===== src/rtl/c7bifu_issue_pkg.sv =====
// Shared state encodings and types for the IFU issue sequencer.
package c7bifu_issue_pkg;

  localparam int unsigned RegAddrW = 5;

  typedef enum logic [1:0] {
    ISSUE_IDLE     = 2'd0,
    ISSUE_LSU_WAIT = 2'd1,
    ISSUE_SER_WAIT = 2'd2
  } issue_state_e;

  typedef struct packed {
    logic [RegAddrW-1:0] rd;
    logic                wen;
  } lsu_tag_t;

  function automatic logic is_wait(input issue_state_e s);
    return (s == ISSUE_LSU_WAIT) || (s == ISSUE_SER_WAIT);
  endfunction

endpackage


===== src/rtl/c7bifu_issue_wdt.sv =====
// Watchdog for the issue wait states; only built when C7BIFU_ISSUE_WDT_EN is defined.
module c7bifu_issue_wdt
  import c7bifu_issue_pkg::*;
#(
  parameter int unsigned WDT_LIMIT = 1024,
  parameter int unsigned WDT_W     = 11
) (
  input  logic         clk_i,
  input  logic         rst_ni,
  input  issue_state_e state_i,
  output logic         fire_o
);

  logic [WDT_W-1:0] cnt_q, cnt_d;

  // Leaving the wait states always passes through IDLE, so each wait starts from zero.
  always_comb begin
    cnt_d = is_wait(state_i) ? (cnt_q + WDT_W'(1)) : '0;
  end

  always_ff @(posedge clk_i or negedge rst_ni) begin
    if (!rst_ni) begin
      cnt_q <= '0;
    end else begin
      cnt_q <= cnt_d;
    end
  end

  assign fire_o = is_wait(state_i) && (cnt_q == WDT_W'(WDT_LIMIT - 1));

endmodule


===== src/rtl/c7bifu_issue_ctl.sv =====
// Issue sequencer for the IFU decode stage: serialises LSU and CSR/ERTN/exception ops.
// Optional wait-state watchdog is enabled by defining C7BIFU_ISSUE_WDT_EN.
module c7bifu_issue_ctl
  import c7bifu_issue_pkg::*;
#(
  parameter int unsigned WDT_LIMIT = 1024,
  parameter int unsigned WDT_W     = 11,
  parameter int unsigned PERF_W    = 32
) (
  input  logic              clk,
  input  logic              resetn,
  input  logic              dec_vld_raw_d,
  input  logic              dec_lsu_d,
  input  logic              dec_serial_d,
  input  logic [4:0]        dec_rd_d,
  input  logic              dec_wen_d,
  input  logic              lsu_done_e,
  input  logic              exu_commit_w,
  input  logic              exu_busy,
  input  logic              exu_flush,
  output logic              ctl_stall,
  output logic              ctl_flush,
  output logic              ctl_issue,
  output logic [4:0]        ctl_lsu_rd,
  output logic              ctl_lsu_wen,
  output logic [PERF_W-1:0] ctl_perf_stall,
  output logic              ctl_wdt_err
);

  issue_state_e      state_q, state_d;
  lsu_tag_t          lsu_q, lsu_d;
  logic [PERF_W-1:0] perf_q, perf_d;
  logic              wdt_fire;

  // The last wait count (WDT_LIMIT-1) must be representable in WDT_W bits.
  if ((WDT_LIMIT < 2) || (((WDT_LIMIT - 1) >> WDT_W) != 0)) begin : g_bad_wdt_cfg
    $error("c7bifu_issue_ctl: WDT_W too small for WDT_LIMIT");
  end

  always_ff @(posedge clk or negedge resetn) begin
    if (!resetn) begin
      state_q <= ISSUE_IDLE;
    end else begin
      state_q <= state_d;
    end
  end

  // Flush and watchdog abort override every other transition; LSU wins over serial.
  always_comb begin
    state_d = state_q;
    if (exu_flush || wdt_fire) begin
      state_d = ISSUE_IDLE;
    end else begin
      case (state_q)
        ISSUE_IDLE: begin
          if (ctl_issue && dec_lsu_d) begin
            state_d = ISSUE_LSU_WAIT;
          end else if (ctl_issue && dec_serial_d) begin
            state_d = ISSUE_SER_WAIT;
          end
        end
        ISSUE_LSU_WAIT: begin
          if (lsu_done_e) begin
            state_d = ISSUE_IDLE;
          end
        end
        ISSUE_SER_WAIT: begin
          if (exu_commit_w) begin
            state_d = ISSUE_IDLE;
          end
        end
        default: state_d = ISSUE_IDLE;
      endcase
    end
  end

  // Stall uses only registered state and exu_busy, so no path from dec_* back into decode.
  always_comb begin
    ctl_stall = (state_q != ISSUE_IDLE) | exu_busy;
    ctl_issue = dec_vld_raw_d & ~ctl_stall & ~exu_flush;
    ctl_flush = exu_flush;
  end

  always_comb begin
    lsu_d = '0;
    if (state_d == ISSUE_LSU_WAIT) begin
      if (state_q == ISSUE_IDLE) begin
        lsu_d.rd  = dec_rd_d;
        lsu_d.wen = dec_wen_d & (dec_rd_d != '0);
      end else begin
        lsu_d = lsu_q;
      end
    end
  end

  always_comb begin
    perf_d = perf_q + PERF_W'(ctl_stall & dec_vld_raw_d);
  end

  always_ff @(posedge clk or negedge resetn) begin
    if (!resetn) begin
      lsu_q  <= '0;
      perf_q <= '0;
    end else begin
      lsu_q  <= lsu_d;
      perf_q <= perf_d;
    end
  end

`ifdef C7BIFU_ISSUE_WDT_EN
  c7bifu_issue_wdt #(
    .WDT_LIMIT (WDT_LIMIT),
    .WDT_W     (WDT_W)
  ) u_wdt (
    .clk_i   (clk),
    .rst_ni  (resetn),
    .state_i (state_q),
    .fire_o  (wdt_fire)
  );
`else
  assign wdt_fire = 1'b0;
`endif

  assign ctl_lsu_rd     = lsu_q.rd;
  assign ctl_lsu_wen    = lsu_q.wen;
  assign ctl_perf_stall = perf_q;
  assign ctl_wdt_err    = wdt_fire;

endmodule


===== config.mk =====
export PLATFORM = ihp-sg13g2
export DESIGN_NAME = c7bifu_issue_ctl
export DESIGN_NICKNAME = d
export VERILOG_FILES = /design/src/rtl/c7bifu_issue_pkg.sv /design/src/rtl/c7bifu_issue_wdt.sv /design/src/rtl/c7bifu_issue_ctl.sv
export SDC_FILE = /design/constraint.sdc
export NUM_CORES = 1
export LEC_CHECK = 0
export BUFFER_PORTS_ARGS = -buffer_cell sg13g2_buf_2
export CAP_MARGIN = 20
export CORE_ASPECT_RATIO = 0.8
export CORE_MARGIN = 25
export CORE_UTILIZATION = 39
export CTS_BUF_LIST = sg13g2_buf_16
export CTS_CLUSTER_SIZE = 6
export DETAILED_ROUTE_END_ITERATION = 8
export GPL_ROUTABILITY_DRIVEN = 0
export PLACE_DENSITY = 0.67
export SYNTH_ARGS = -nofsm -noshare
export SYNTH_HDL_FRONTEND = slang
export SYNTH_HIERARCHICAL = 1
export SYNTH_SLANG_ARGS = --single-unit

===== constraint.sdc =====
create_clock -name clk -period 2.2 [get_ports clk]
set_input_delay 0.11 -clock clk [delete_from_list [all_inputs] [get_ports clk]]
set_output_delay 0.11 -clock clk [all_outputs]
set_load 0.005 [all_outputs]

==> metrics.txt, run 1 <==
Pre-antenna DRT Iters=4; Worst EP arrival=roughly 1400 ps; H-tree levels=3; WP buf/inv=1; Clock Skew=2.08 ps; Hold Vio Cnt, Final=0; die width=about 150 µm; CTS max path bufs=2; full die area=approximately 0.020 mm²; DRC=0; reg2reg start=ctl_perf_stall[5]$_DFF_PN0_; Vias=1373; Detailed Route WL=6.24 mm; Max Fclk=between 700 and 800 MHz; Slew Viols, Final=0; Avg Inst Size Synth=20.2 µm²; CTS tree=done; IO buf count=55; cts hold-fix bufs=0; clock-pin slew on the worst setup and hold paths=around 20 ps; Metal3 wire length=3.39 mm; R2R cell count=5; core footprint=roughly 0.008 mm²; WL per Instance=27.0 µm; Total Neg Setup Slack=0 ps; count of cell types in the netlist=25; largest delay contributor family on the critical path=simple AND/OR/NAND/NOR gates; max-fanout violation count=0; most frequent CP cell=nand4_1; HP Start=dec_wen_d; max_cap viols=0; Tmin final=between 1000 and 1500 ps; Metal4 wire len=approximately 9 µm; Die Ht=between 100 and 150 µm; Routed Antenna Nets=0; outcome=finished, final reports clean; RSZ-0062 raised after global routing=no; Slew HR=a little over four fifths; pwr dens=about 480 mW/mm²; share of cells above drive strength 1=roughly 30%; FF-to-FF End=ctl_perf_stall[17]$_DFF_PN0_; initial antenna violation count=0; DRT Metal2 WL=between 2 and 3 mm; largest net degree at the start of global routing=9; cell chain of the critical path=nand4_1 -> nor4_2 -> buf_1 -> nand4_1 -> xnor2_1; CP Capture Type=flip-flop; peak supply drop=between 0.004 and 0.005 V; DP HPWL=between 5 and 6 mm; Static Leak=about 280 nW; fin crit share=approximately 62%; I/O Pins=between 50 and 60; Final nets=about 250; CP startpoint kind=flip-flop; Starting Density=40.9%; Syn Inst Count=approximately 170; Cell Area, Synth=between 0.003 and 0.004 mm²; TritonCTS buffer count=9; global route overflow=0; #FFs+latches synth=40; post-synthesis sequential area ratio=between 50% and 60%; root buffer cell=buf_16; crit-path max FO=7; post-CTS resize count=0; Critical-path top delay cell=nor4_2; CTS Sinks=40; Total GRT Usage=between 4 and 5%; worst path required time=about 2200 ps; tap cells=0; Reg2Reg Setup Slack=~830 ps; first-pass GRT wire length=9.40 mm; crit-path max cell delay=roughly 300 ps; Worst Path Class, Setup=flip-flop to flip-flop; Clock Latency Late Sink=160 ps; Area growth syn-to-layout=26.7%; Hold WS=~120 ps; Syn Nets=180; vias in the first global route=1454; HP Class=primary input to flip-flop; ANT cells=0; Synth warnings=3; top_reg_cell synth=dfrbpq_1; Hold Path Sink=ctl_lsu_wen$_DFFE_PN0P_; Cells on Worst Hold Path=3; vias per std cell=5.94; final setup vio count=0; Row Count=21; DRT iter0 DRCs=between 90 and 100; Post-CTS Setup Bufs=0; Final Util=about half; Worst Tran Pin Value=between 300 and 400 ps; Layout fillers=between 400 and 500
==> synth_stat cells (all sizes together), types with 2 or more instances <==
cell    number  area share, %
or4          2           0.87
and2         2           0.54
nor3         9            2.4
inv         10            1.6
a22oi        5            1.6
or2          2           0.60
nand2b       2           0.54
xor2        13            5.7
nand3       12            3.3
nand4       12            3.9
and4         2           0.87
dfrbpq      40             59
nor2         5            1.1
buf          6            2.2
nand2       12            2.6
xnor2       19            8.3
nor4         8            3.9
==> registers in the layout (all words and copies together) (netlist names) <==
name / count
ctl_perf_stall: 32
ctl_lsu_wen: 1
state_q: 2
ctl_lsu_rd: 5
==> metal layers <==
metal | part of all wire [%] | GRT usage [%]
Metal4 | 0.14 | 0
Metal3 | 54 | 8.25
Metal5 | 0 | 0
Metal2 | 46 | 8.92
==> worst register-to-register path: cells and delay by family, from the launching register on <==
family | cells | stage delay (ps)
buffers and inverters | 1 | 200
DFF | 1 | 220
and+or+nand+nor | 3 | 700
xor gates and xnor gates | 1 | 120
==> worst max path at each step <==
stage / from / end / slack, ps / cells after the start
floorplan: ctl_perf_stall[5]$_DFF_PN0_ / ctl_perf_stall[17]$_DFF_PN0_ / 1090 / 5
global placement: ctl_perf_stall[5]$_DFF_PN0_ / ctl_perf_stall[17]$_DFF_PN0_ / 880 / 5
detailed placement: ctl_perf_stall[5]$_DFF_PN0_ / ctl_perf_stall[17]$_DFF_PN0_ / 820 / 5
CTS: ctl_perf_stall[0]$_DFF_PN0_ / ctl_perf_stall[17]$_DFF_PN0_ / 820 / 5
global route: ctl_perf_stall[0]$_DFF_PN0_ / ctl_perf_stall[17]$_DFF_PN0_ / 630 / 5
finish: ctl_perf_stall[5]$_DFF_PN0_ / ctl_perf_stall[17]$_DFF_PN0_ / 830 / 5
==> logic make-up after synthesis <==
| kind of cell | after synthesis | share of synthesized area, % |
|---|---|---|
| xor+xnor | 32 | 13.9 |
| buf+inv | 16 | 3.86 |
| compound gates | 6 | 2.01 |
| flops | 40 | 58.7 |
| simple gates | 70 | 21.3 |
| other cells | 1 | 0.217 |
==> layout by cell type, fill, tap and decap left out, types with 2 or more instances in the layout <==
master	synthesis	routed
dfrbpq_1	40	40
inv_1	10	10
or4_1	2	2
nand2b_1	2	2
and4_1	2	2
nand4_1	12	12
nor2_1	5	5
xor2_1	13	13
xnor2_1	19	19
buf_2	0	55
and2_1	2	2
buf_1	3	8
nand2_1	12	12
nor4_1	4	4
buf_16	0	9
a22oi_1	5	5
nor3_1	9	9
nand3_1	12	12
nor4_2	4	4
==> layout make-up <==
class	instances	area (µm²)	area share, %
inverter	10	54.4	1.29
tie	1	7.26	0.172
clock buffer	9	408	9.65
multi-input combinational	108	1240	29.4
sequential	40	1960	46.3
timing repair buffer	63	557	13.2
==> through the flow <==
stage | setup WS (ps) | cell area, µm² | cells | total power [mW]
after floorplan | 1090 | 3340 | 165 | 1.14
after global placement | 883 | 3820 | 222 | 1.22
after detailed placement | 821 | 3820 | 222 | 1.22
after CTS | 816 | 4230 | 231 | 2.04
after global routing | 631 | 4230 | 231 | 2.08
final | 827 | 4230 | 231 | 2.02
==> where the power goes <==
| part | internal [mW] | switching (mW) | total, mW |
|---|---|---|---|
| registers | 1.06 | 0.0395 | 1.10 |
| logic | 0.0594 | 0.0541 | 0.114 |
| clock network | 0.593 | 0.220 | 0.813 |
(Power assumes the default switching activity.)
==> run 2: changes to the inputs <==
--- a/config.mk
+++ b/config.mk
@@ -5,6 +5,7 @@
 export SDC_FILE = /design/constraint.sdc
 export NUM_CORES = 1
 export LEC_CHECK = 0
+export ABC_AREA = 1
 export BUFFER_PORTS_ARGS = -buffer_cell sg13g2_buf_2
 export CAP_MARGIN = 20
 export CORE_ASPECT_RATIO = 0.8
@@ -14,7 +15,7 @@
 export CTS_CLUSTER_SIZE = 6
 export DETAILED_ROUTE_END_ITERATION = 8
 export GPL_ROUTABILITY_DRIVEN = 0
-export PLACE_DENSITY = 0.67
+export PLACE_DENSITY = 0.68
 export SYNTH_ARGS = -nofsm -noshare
 export SYNTH_HDL_FRONTEND = slang
 export SYNTH_HIERARCHICAL = 1
==> constraint.sdc (replaced) <==
create_clock -name clk -period 1.4 [get_ports clk]
set_input_delay 0.07 -clock clk [delete_from_list [all_inputs] [get_ports clk]]
set_output_delay 0.07 -clock clk [all_outputs]
set_load 0.005 [all_outputs]
==> run 2 against run 1 <==
Against the previous run: the flow now finishes with violations (negative setup slack); sequential power is 55% higher; cell area is 7.1% higher; cell count is 25% higher; synthesized area is 4.4% lower; via count is 0.80% higher; critical path depth is 9 higher; critical path type unchanged.
==> metrics.txt, run 2 <==
outcome=finished, violations left; failing checks=negative setup slack; Max Fclk=574 MHz (-21%); clock-pin slew on the worst setup and hold paths=20 ps (about the same); Routed Antenna Nets=0 (unchanged); largest area contributor in the netlist=dfrbpq_1; Syn Inst Count=177 (+7.3%); max_cap viols=0 (unchanged); H-tree levels=3 (unchanged); switching part of the total power=16.6% (+1.1 points); register share of total power=51.1% (-3.1 points); global route overflow=0 (unchanged); Final nets=299 (+21%); Worst Tran Pin Value=217 ps (-168 ps); Clock Power Share=39.5% (-0.7 points); Layout fillers=448 (+2.5%); Synth warnings=3 (unchanged); top-count cell post-synth=dfrbpq_1; initial antenna violation count=0 (unchanged); IO buf count=55 (unchanged); Hold WS=96.9 ps (-24.6 ps); crit path launch=state_q[1]$_DFF_PN0_; ANT cells=0 (unchanged); Slew Viols, Final=0 (unchanged); root buffer cell=buf_16; Logic pwr share=9.4% (+3.8 points); HP Class=primary input to flip-flop; DRT iter0 DRCs=40 (-57%); max reg flops=32 (unchanged); Post-synth top cells=40 x dfrbpq_1, 31 x inv_1, 24 x nand2_1; fin area=0.00453 mm² (+7.1%); Area growth syn-to-layout=41.9%; TritonCTS buffer count=9 (unchanged); top cells by area, synth=dfrbpq_1 61%, nand2_1 5.5%, inv_1 5.3%; CP Capture Type=flip-flop; fin crit share=124% (+62 points); die width=151 µm (-1.5%); Row Count=21 (unchanged); Detailed Route WL=6.21 mm (-0.56%); WL per Instance=21.5 µm (-21%); DRC=0 (unchanged); Static Leak=244 nW (-12%); Avg Inst Size Synth=18.0 µm² (-11%); tap cells=0 (unchanged); post-synthesis sequential area ratio=61.4% (+2.7 points); full die area=0.0198 mm² (-2.9%); share of cells above drive strength 1=31.8% (+2.0 points); #FFs+latches synth=40 (unchanged); final setup vio count=18 (+18); CP startpoint kind=flip-flop; Clock Latency Late Sink=160 ps (about the same); worst setup margin=-341 ps (-1170 ps); I/O Pins=57 (unchanged); RSZ-0062 raised after global routing=yes; Slew HR=91.4% (+6.7 points); first-pass GRT wire length=9.51 mm (+1.1%); Tmin final=1740 ps (+369 ps); top_reg_cell synth=dfrbpq_1; sw power=556 µW (+77%); most common cell after layout, fill and taps aside=buf_2; CP Capture Point=ctl_perf_stall[31]$_DFF_PN0_; worst path required time=1440 ps (-800 ps); Die Ht=131 µm (-1.4%); Pint=2.78 mW (+63%); Worst EP arrival=1780 ps (+370 ps); cell chain of the critical path=inv_8 -> nand2_2 -> nand4_1 -> nor3_2 -> nand4_1 -> nor3_2 -> nand4_1 -> nor3_2 -> nand4_1 -> nor3_2 -> buf_8 -> nand3_1 -> nand2_1 -> nand2_1; Clock Skew=3.03 ps (+0.947 ps); Total GRT Usage=4.49% (+0.20 points); peak supply drop=0.00481 V (+3.8%); core footprint=0.00796 mm² (-2.3%); DP HPWL=4.93 mm (-1.5%); Reg2Reg Setup Slack=-340 ps (-1170 ps); Worst Path Class, Setup=flip-flop to flip-flop; R2R cell count=14 (+9); crit-path max FO=8 (+1); total design power=3.34 mW (+65%); CTS tree=done; Metal4 wire len=18 µm (+100%); Metal3 wire length=2.83 mm (-16%); most frequent cells in the layout=61 x buf_2, 38 x dfrbpq_1, 37 x inv_1, 34 x buf_1, 21 x nand2_1; FF-to-FF End=ctl_perf_stall[31]$_DFF_PN0_; vias per std cell=4.79 (-19%); Syn Nets=192 (+6.7%); vias in the first global route=1481 (+1.9%); DRT Metal2 WL=3.36 mm (+18%); max-fanout violation count=0 (unchanged); Critical-path top delay cell=dfrbpq_2; Hold Vio Cnt, Final=0 (unchanged); Pre-antenna DRT Iters=4 (unchanged); CTS max path bufs=2 (unchanged); count of cell types in the netlist=21 (-16%); reg2reg start=state_q[1]$_DFF_PN0_; pwr dens=737 mW/mm² (+54%); largest net degree at the start of global routing=9 (unchanged); CTS Sinks=40 (unchanged); Starting Density=40.1% (-0.87 points); Vias=1384 (+0.80%); Cell Area, Synth=0.00319 mm² (-4.4%); post-place instance area=0.00396 mm² (+3.6%); area share of the largest cell type after synthesis=61.4% (+2.7 points); crit-path max cell delay=210 ps (-90 ps)
-- run 2: how the worst min path moves through the flow --
stage                startpoint                         to  slack [ps]  cells after the start
finish              dec_rd_d[4]  ctl_lsu_rd[4]$_DFFE_PN0P_         100                      3
global route        dec_rd_d[4]  ctl_lsu_rd[4]$_DFFE_PN0P_          90                      3
CTS                 dec_rd_d[4]  ctl_lsu_rd[4]$_DFFE_PN0P_          90                      3
detailed placement  dec_rd_d[0]  ctl_lsu_rd[0]$_DFFE_PN0P_         270                      3
global placement      dec_wen_d    ctl_lsu_wen$_DFFE_PN0P_         260                      3
floorplan                resetn  ctl_lsu_rd[0]$_DFFE_PN0P_         170                      0
-- run 2: final cells by class --
| type | instances | area [µm²] | area share (%) |
|---|---|---|---|
| Sequential cell | 40 | 1960 | 43.3 |
| Clock buffer | 9 | 408 | 9.01 |
| Tie cell | 1 | 7.26 | 0.160 |
| Timing Repair Buffer | 98 | 871 | 19.2 |
| Inverter | 32 | 189 | 4.17 |
| Clock inverter | 7 | 38.1 | 0.841 |
| Multi-Input combinational cell | 102 | 1050 | 23.2 |
-- run 2: power groups by stage --
stage | sequential [mW] | clock [mW] | combinational, mW
floorplan | 1.74 | 0 | 0.0875
global placement | 1.71 | 0 | 0.314
detailed placement | 1.72 | 0 | 0.321
CTS | 1.71 | 1.34 | 0.326
global route | 1.71 | 1.38 | 0.358
finish | 1.71 | 1.32 | 0.314
-- run 2: kinds of logic (layout without fill, tap and decap cells) --
kind of cell              count (synthesis)  in the layout  synth area share, %
DFF                                      40             40                 61.4
buffers and inverters                    34            146                 6.31
AOI/OAI and AO/OA                        19             19                 5.51
and+or+nand+nor                          64             64                 17.9
xor gates and xnor gates                 19             19                 8.64
other                                     1              1                0.227
-- run 2: critical path: cells and delay by family (launching register included) --
kind / cells / cell delay, ps
DFF: 1 / 210
and+or+nand+nor: 12 / 1260
buffers and inverters: 2 / 140
-- run 2: layer usage --
layer	track usage, %	vias up	part of all wire (%)
Metal4	0	0	0.29
Metal5	0	-	0
Metal3	7.67	6	46
Metal2	10.5	571	54
Metal1	-	807	-
-- run 2: repair_timing --
item / CTS / global route
gates resized for setup: 7 / 7
pin swaps: 1 / 3
setup buffers: 36 / 6
setup endpoints to repair: 16 / 20
gates cloned: 0 / 0
hold buffers: 0 / 0
-- run 2: stage by stage --
step / worst slack (ps) / TNS [ps] / std cells / utilization, %
after global placement: -322 / -3320 / 264 / 49.7
after global routing: -547 / -7160 / 289 / 56.9
final: -341 / -3700 / 289 / 56.9
after floorplan: -753 / -8430 / 177 / -
after CTS: -349 / -3950 / 285 / 56.1
after detailed placement: -392 / -4080 / 264 / 49.7
==> run 3: changes to the inputs <==
--- a/config.mk
+++ b/config.mk
@@ -8,14 +8,16 @@
 export ABC_AREA = 1
 export BUFFER_PORTS_ARGS = -buffer_cell sg13g2_buf_2
 export CAP_MARGIN = 20
+export CELL_PAD_IN_SITES_DETAIL_PLACEMENT = 0
+export CELL_PAD_IN_SITES_GLOBAL_PLACEMENT = 2
 export CORE_ASPECT_RATIO = 0.8
 export CORE_MARGIN = 25
-export CORE_UTILIZATION = 39
+export CORE_UTILIZATION = 33
 export CTS_BUF_LIST = sg13g2_buf_16
 export CTS_CLUSTER_SIZE = 6
 export DETAILED_ROUTE_END_ITERATION = 8
 export GPL_ROUTABILITY_DRIVEN = 0
-export PLACE_DENSITY = 0.68
+export PLACE_DENSITY = 0.83
 export SYNTH_ARGS = -nofsm -noshare
 export SYNTH_HDL_FRONTEND = slang
 export SYNTH_HIERARCHICAL = 1
==> run 3 against run 2 <==
Against the previous run: the flow still finishes with violations (negative setup slack); non-clock buffer count shrank 1; fmax shrank 2.2%; sequential power is essentially flat; core utilization shrank 7.4 points; register-to-register slack lost 40 ps; routed wire length shrank 0.50%; clock power is essentially flat; sequential share of layout area grew 0.28 points; largest power group unchanged.
==> metrics.txt, run 3 (synthesized netlist as in run 2, its figures left out) <==
outcome=finished, violations left; failing checks=negative setup slack; max_cap viols=0 (unchanged); IO buf count=55 (unchanged); Logic pwr share=9.1% (-0.3 points); DP HPWL=4.97 mm (+0.80%); Pre-antenna DRT Iters=4 (unchanged); CP Capture Type=flip-flop; Final nets=298 (-0.33%); I/O Pins=57 (unchanged); largest net degree at the start of global routing=9 (unchanged); Static Leak=309 nW (+27%); vias in the first global route=1539 (+3.9%); Slew HR=91.2% (-0.19 points); global route overflow=0 (unchanged); sw power=550 µW (-0.98%); most frequent CP cell=nand4_1; Clock Power Share=39.6% (about the same); Highest Signal Layer=Metal4; Worst EP arrival=1810 ps (+30 ps); Metal3 wire length=3.15 mm (+11%); crit path launch=state_q[1]$_DFF_PN0_; die width=160 µm (+5.8%); pre-CTS setup slack=-386 ps (+6.27 ps); vias per std cell=4.87 (+1.7%); initial antenna violation count=0 (unchanged); Starting Density=35.1% (-5.0 points); Critical-path top delay cell=dfrbpq_2; pwr dens=739 mW/mm² (+0.28%); Detailed Route WL=6.18 mm (-0.50%); crit-path max FO=2 (-6); register share of total power=51.3% (+0.2 points); peak supply drop=0.00863 V (+79%); Routed Antenna Nets=0 (unchanged); most frequent cells in the layout=61 x buf_2, 38 x dfrbpq_1, 36 x inv_1, 35 x buf_1, 21 x nand2_1; ANT cells=0 (unchanged); Slew Viols, Final=0 (unchanged); Worst Path Class, Setup=flip-flop to flip-flop; Die Ht=138 µm (+5.4%); switching part of the total power=16.5% (-0.10 points); Tmin final=1780 ps (+38.3 ps); CP startpoint kind=flip-flop; WL per Instance=21.4 µm (-0.15%); Clock Latency Late Sink=160 ps (about the same); fin crit share=127% (+2.7 points); reg2reg start=state_q[1]$_DFF_PN0_; Row Count=22 (+4.8%); total design power=3.33 mW (-0.36%); cts hold-fix bufs=0 (unchanged); HP Start=dec_wen_d; TritonCTS buffer count=9 (unchanged); Total GRT Usage=3.91% (-0.58 points); worst setup margin=-380 ps (-38.3 ps); RSZ-0062 raised after global routing=yes; H-tree levels=3 (unchanged); cell chain of the critical path=inv_8 -> nand2_2 -> nand4_1 -> nor3_2 -> nand4_1 -> nor3_2 -> nand4_1 -> nor3_2 -> nand4_1 -> buf_1 -> inv_2 -> nand2_2 -> nor2_2 -> nand2_1 -> a21oi_1; final setup vio count=18 (unchanged); most common cell after layout, fill and taps aside=buf_2; max-fanout violation count=0 (unchanged); Hold Vio Cnt, Final=0 (unchanged); DRT Metal2 WL=2.97 mm (-12%); Max Fclk=562 MHz (-2.2%); Hold WS=95.8 ps (-1.11 ps); full die area=0.0221 mm² (+12%); HP Class=primary input to flip-flop; DRT iter0 DRCs=49 (+23%); Worst Tran Pin Value=221 ps (+4.78 ps); max reg flops=32 (unchanged); share of cells above drive strength 1=32.3% (+0.46 points); CTS Sinks=40 (unchanged); Vias=1403 (+1.4%); Pint=2.77 mW (-0.24%); Total Neg Setup Slack=-4150 ps (-451 ps); worst path required time=1430 ps (about the same); Final Util=49.4% (-7.4 points); CTS tree=done; root buffer cell=buf_16; Area growth syn-to-layout=41.0%; DRC=0 (unchanged); Metal4 wire len=56 µm (+210%); CTS max path bufs=2 (unchanged); Clock Skew=5.28 ps (+2.25 ps); core footprint=0.00910 mm² (+14%); clock-pin slew on the worst setup and hold paths=20 ps (about the same); tap cells=0 (unchanged); first-pass GRT wire length=9.39 mm (-1.3%); crit-path max cell delay=210 ps (about the same)
==> run 3: worst max-delay path, delay by kind of cell, from the launching register on <==
| family | cells | cell delay [ps] |
|---|---|---|
| AND/OR/NAND/NOR | 11 | 1190 |
| flip-flops | 1 | 210 |
| buffers and inverters | 3 | 180 |
| AO/OA/AOI/OAI | 1 | 70 |
==> run 3: path summary, 6_finish.rpt <==
kind,end,slack (ps),depth (start not counted)
worst max-delay path,ctl_perf_stall[26]$_DFF_PN0_,-380,15
worst min-delay path,ctl_lsu_wen$_DFFE_PN0P_,100,3
worst max register to register,ctl_perf_stall[26]$_DFF_PN0_,-380,15
worst min register to register,ctl_lsu_rd[3]$_DFFE_PN0P_,280,2
max in group asynchronous,ctl_perf_stall[13]$_DFF_PN0_,810,3
min in group asynchronous,ctl_lsu_rd[0]$_DFFE_PN0P_,140,1
==> run 3: stage by stage <==
step	instance area, µm²	cells
floorplan	3210	177
global placement	3940	262
detailed placement	3940	262
CTS	4450	284
global route	4500	288
finish	4500	288
==> run 3: repair_timing <==
item,4_1_cts,5_1_grt
hold endpoints to repair,0,0
endpoints found under the setup margin,16,19
cloned,0,0
setup buffers,14,7
gates resized for setup,7,7
pin swaps,2,2
==> run 3: layout make-up <==
type	instances	area [µm²]
Clock inverter	7	38.1
Tie cell	1	7.26
Clock buffer	9	408
Fill cell	562	4600
Sequential cell	40	1960
Timing Repair Buffer	97	831
Multi-Input combinational cell	102	1060
Inverter	32	191
==> run 3: layer usage <==
layer,track usage [%],up-vias
Metal1,-,805
Metal2,8.34,586
Metal3,7.37,12
Metal4,0,0
Metal5,0,-
==> run 3: power by group through the flow <==
stage | sequential (mW) | clock [mW] | combinational (mW)
3_5_place_dp | 1.72 | 0 | 0.309
5_1_grt | 1.71 | 1.39 | 0.346
6_report | 1.71 | 1.32 | 0.303
4_1_cts | 1.71 | 1.34 | 0.312
2_1_floorplan | 1.74 | 0 | 0.0875
3_3_place_gp | 1.72 | 0 | 0.309
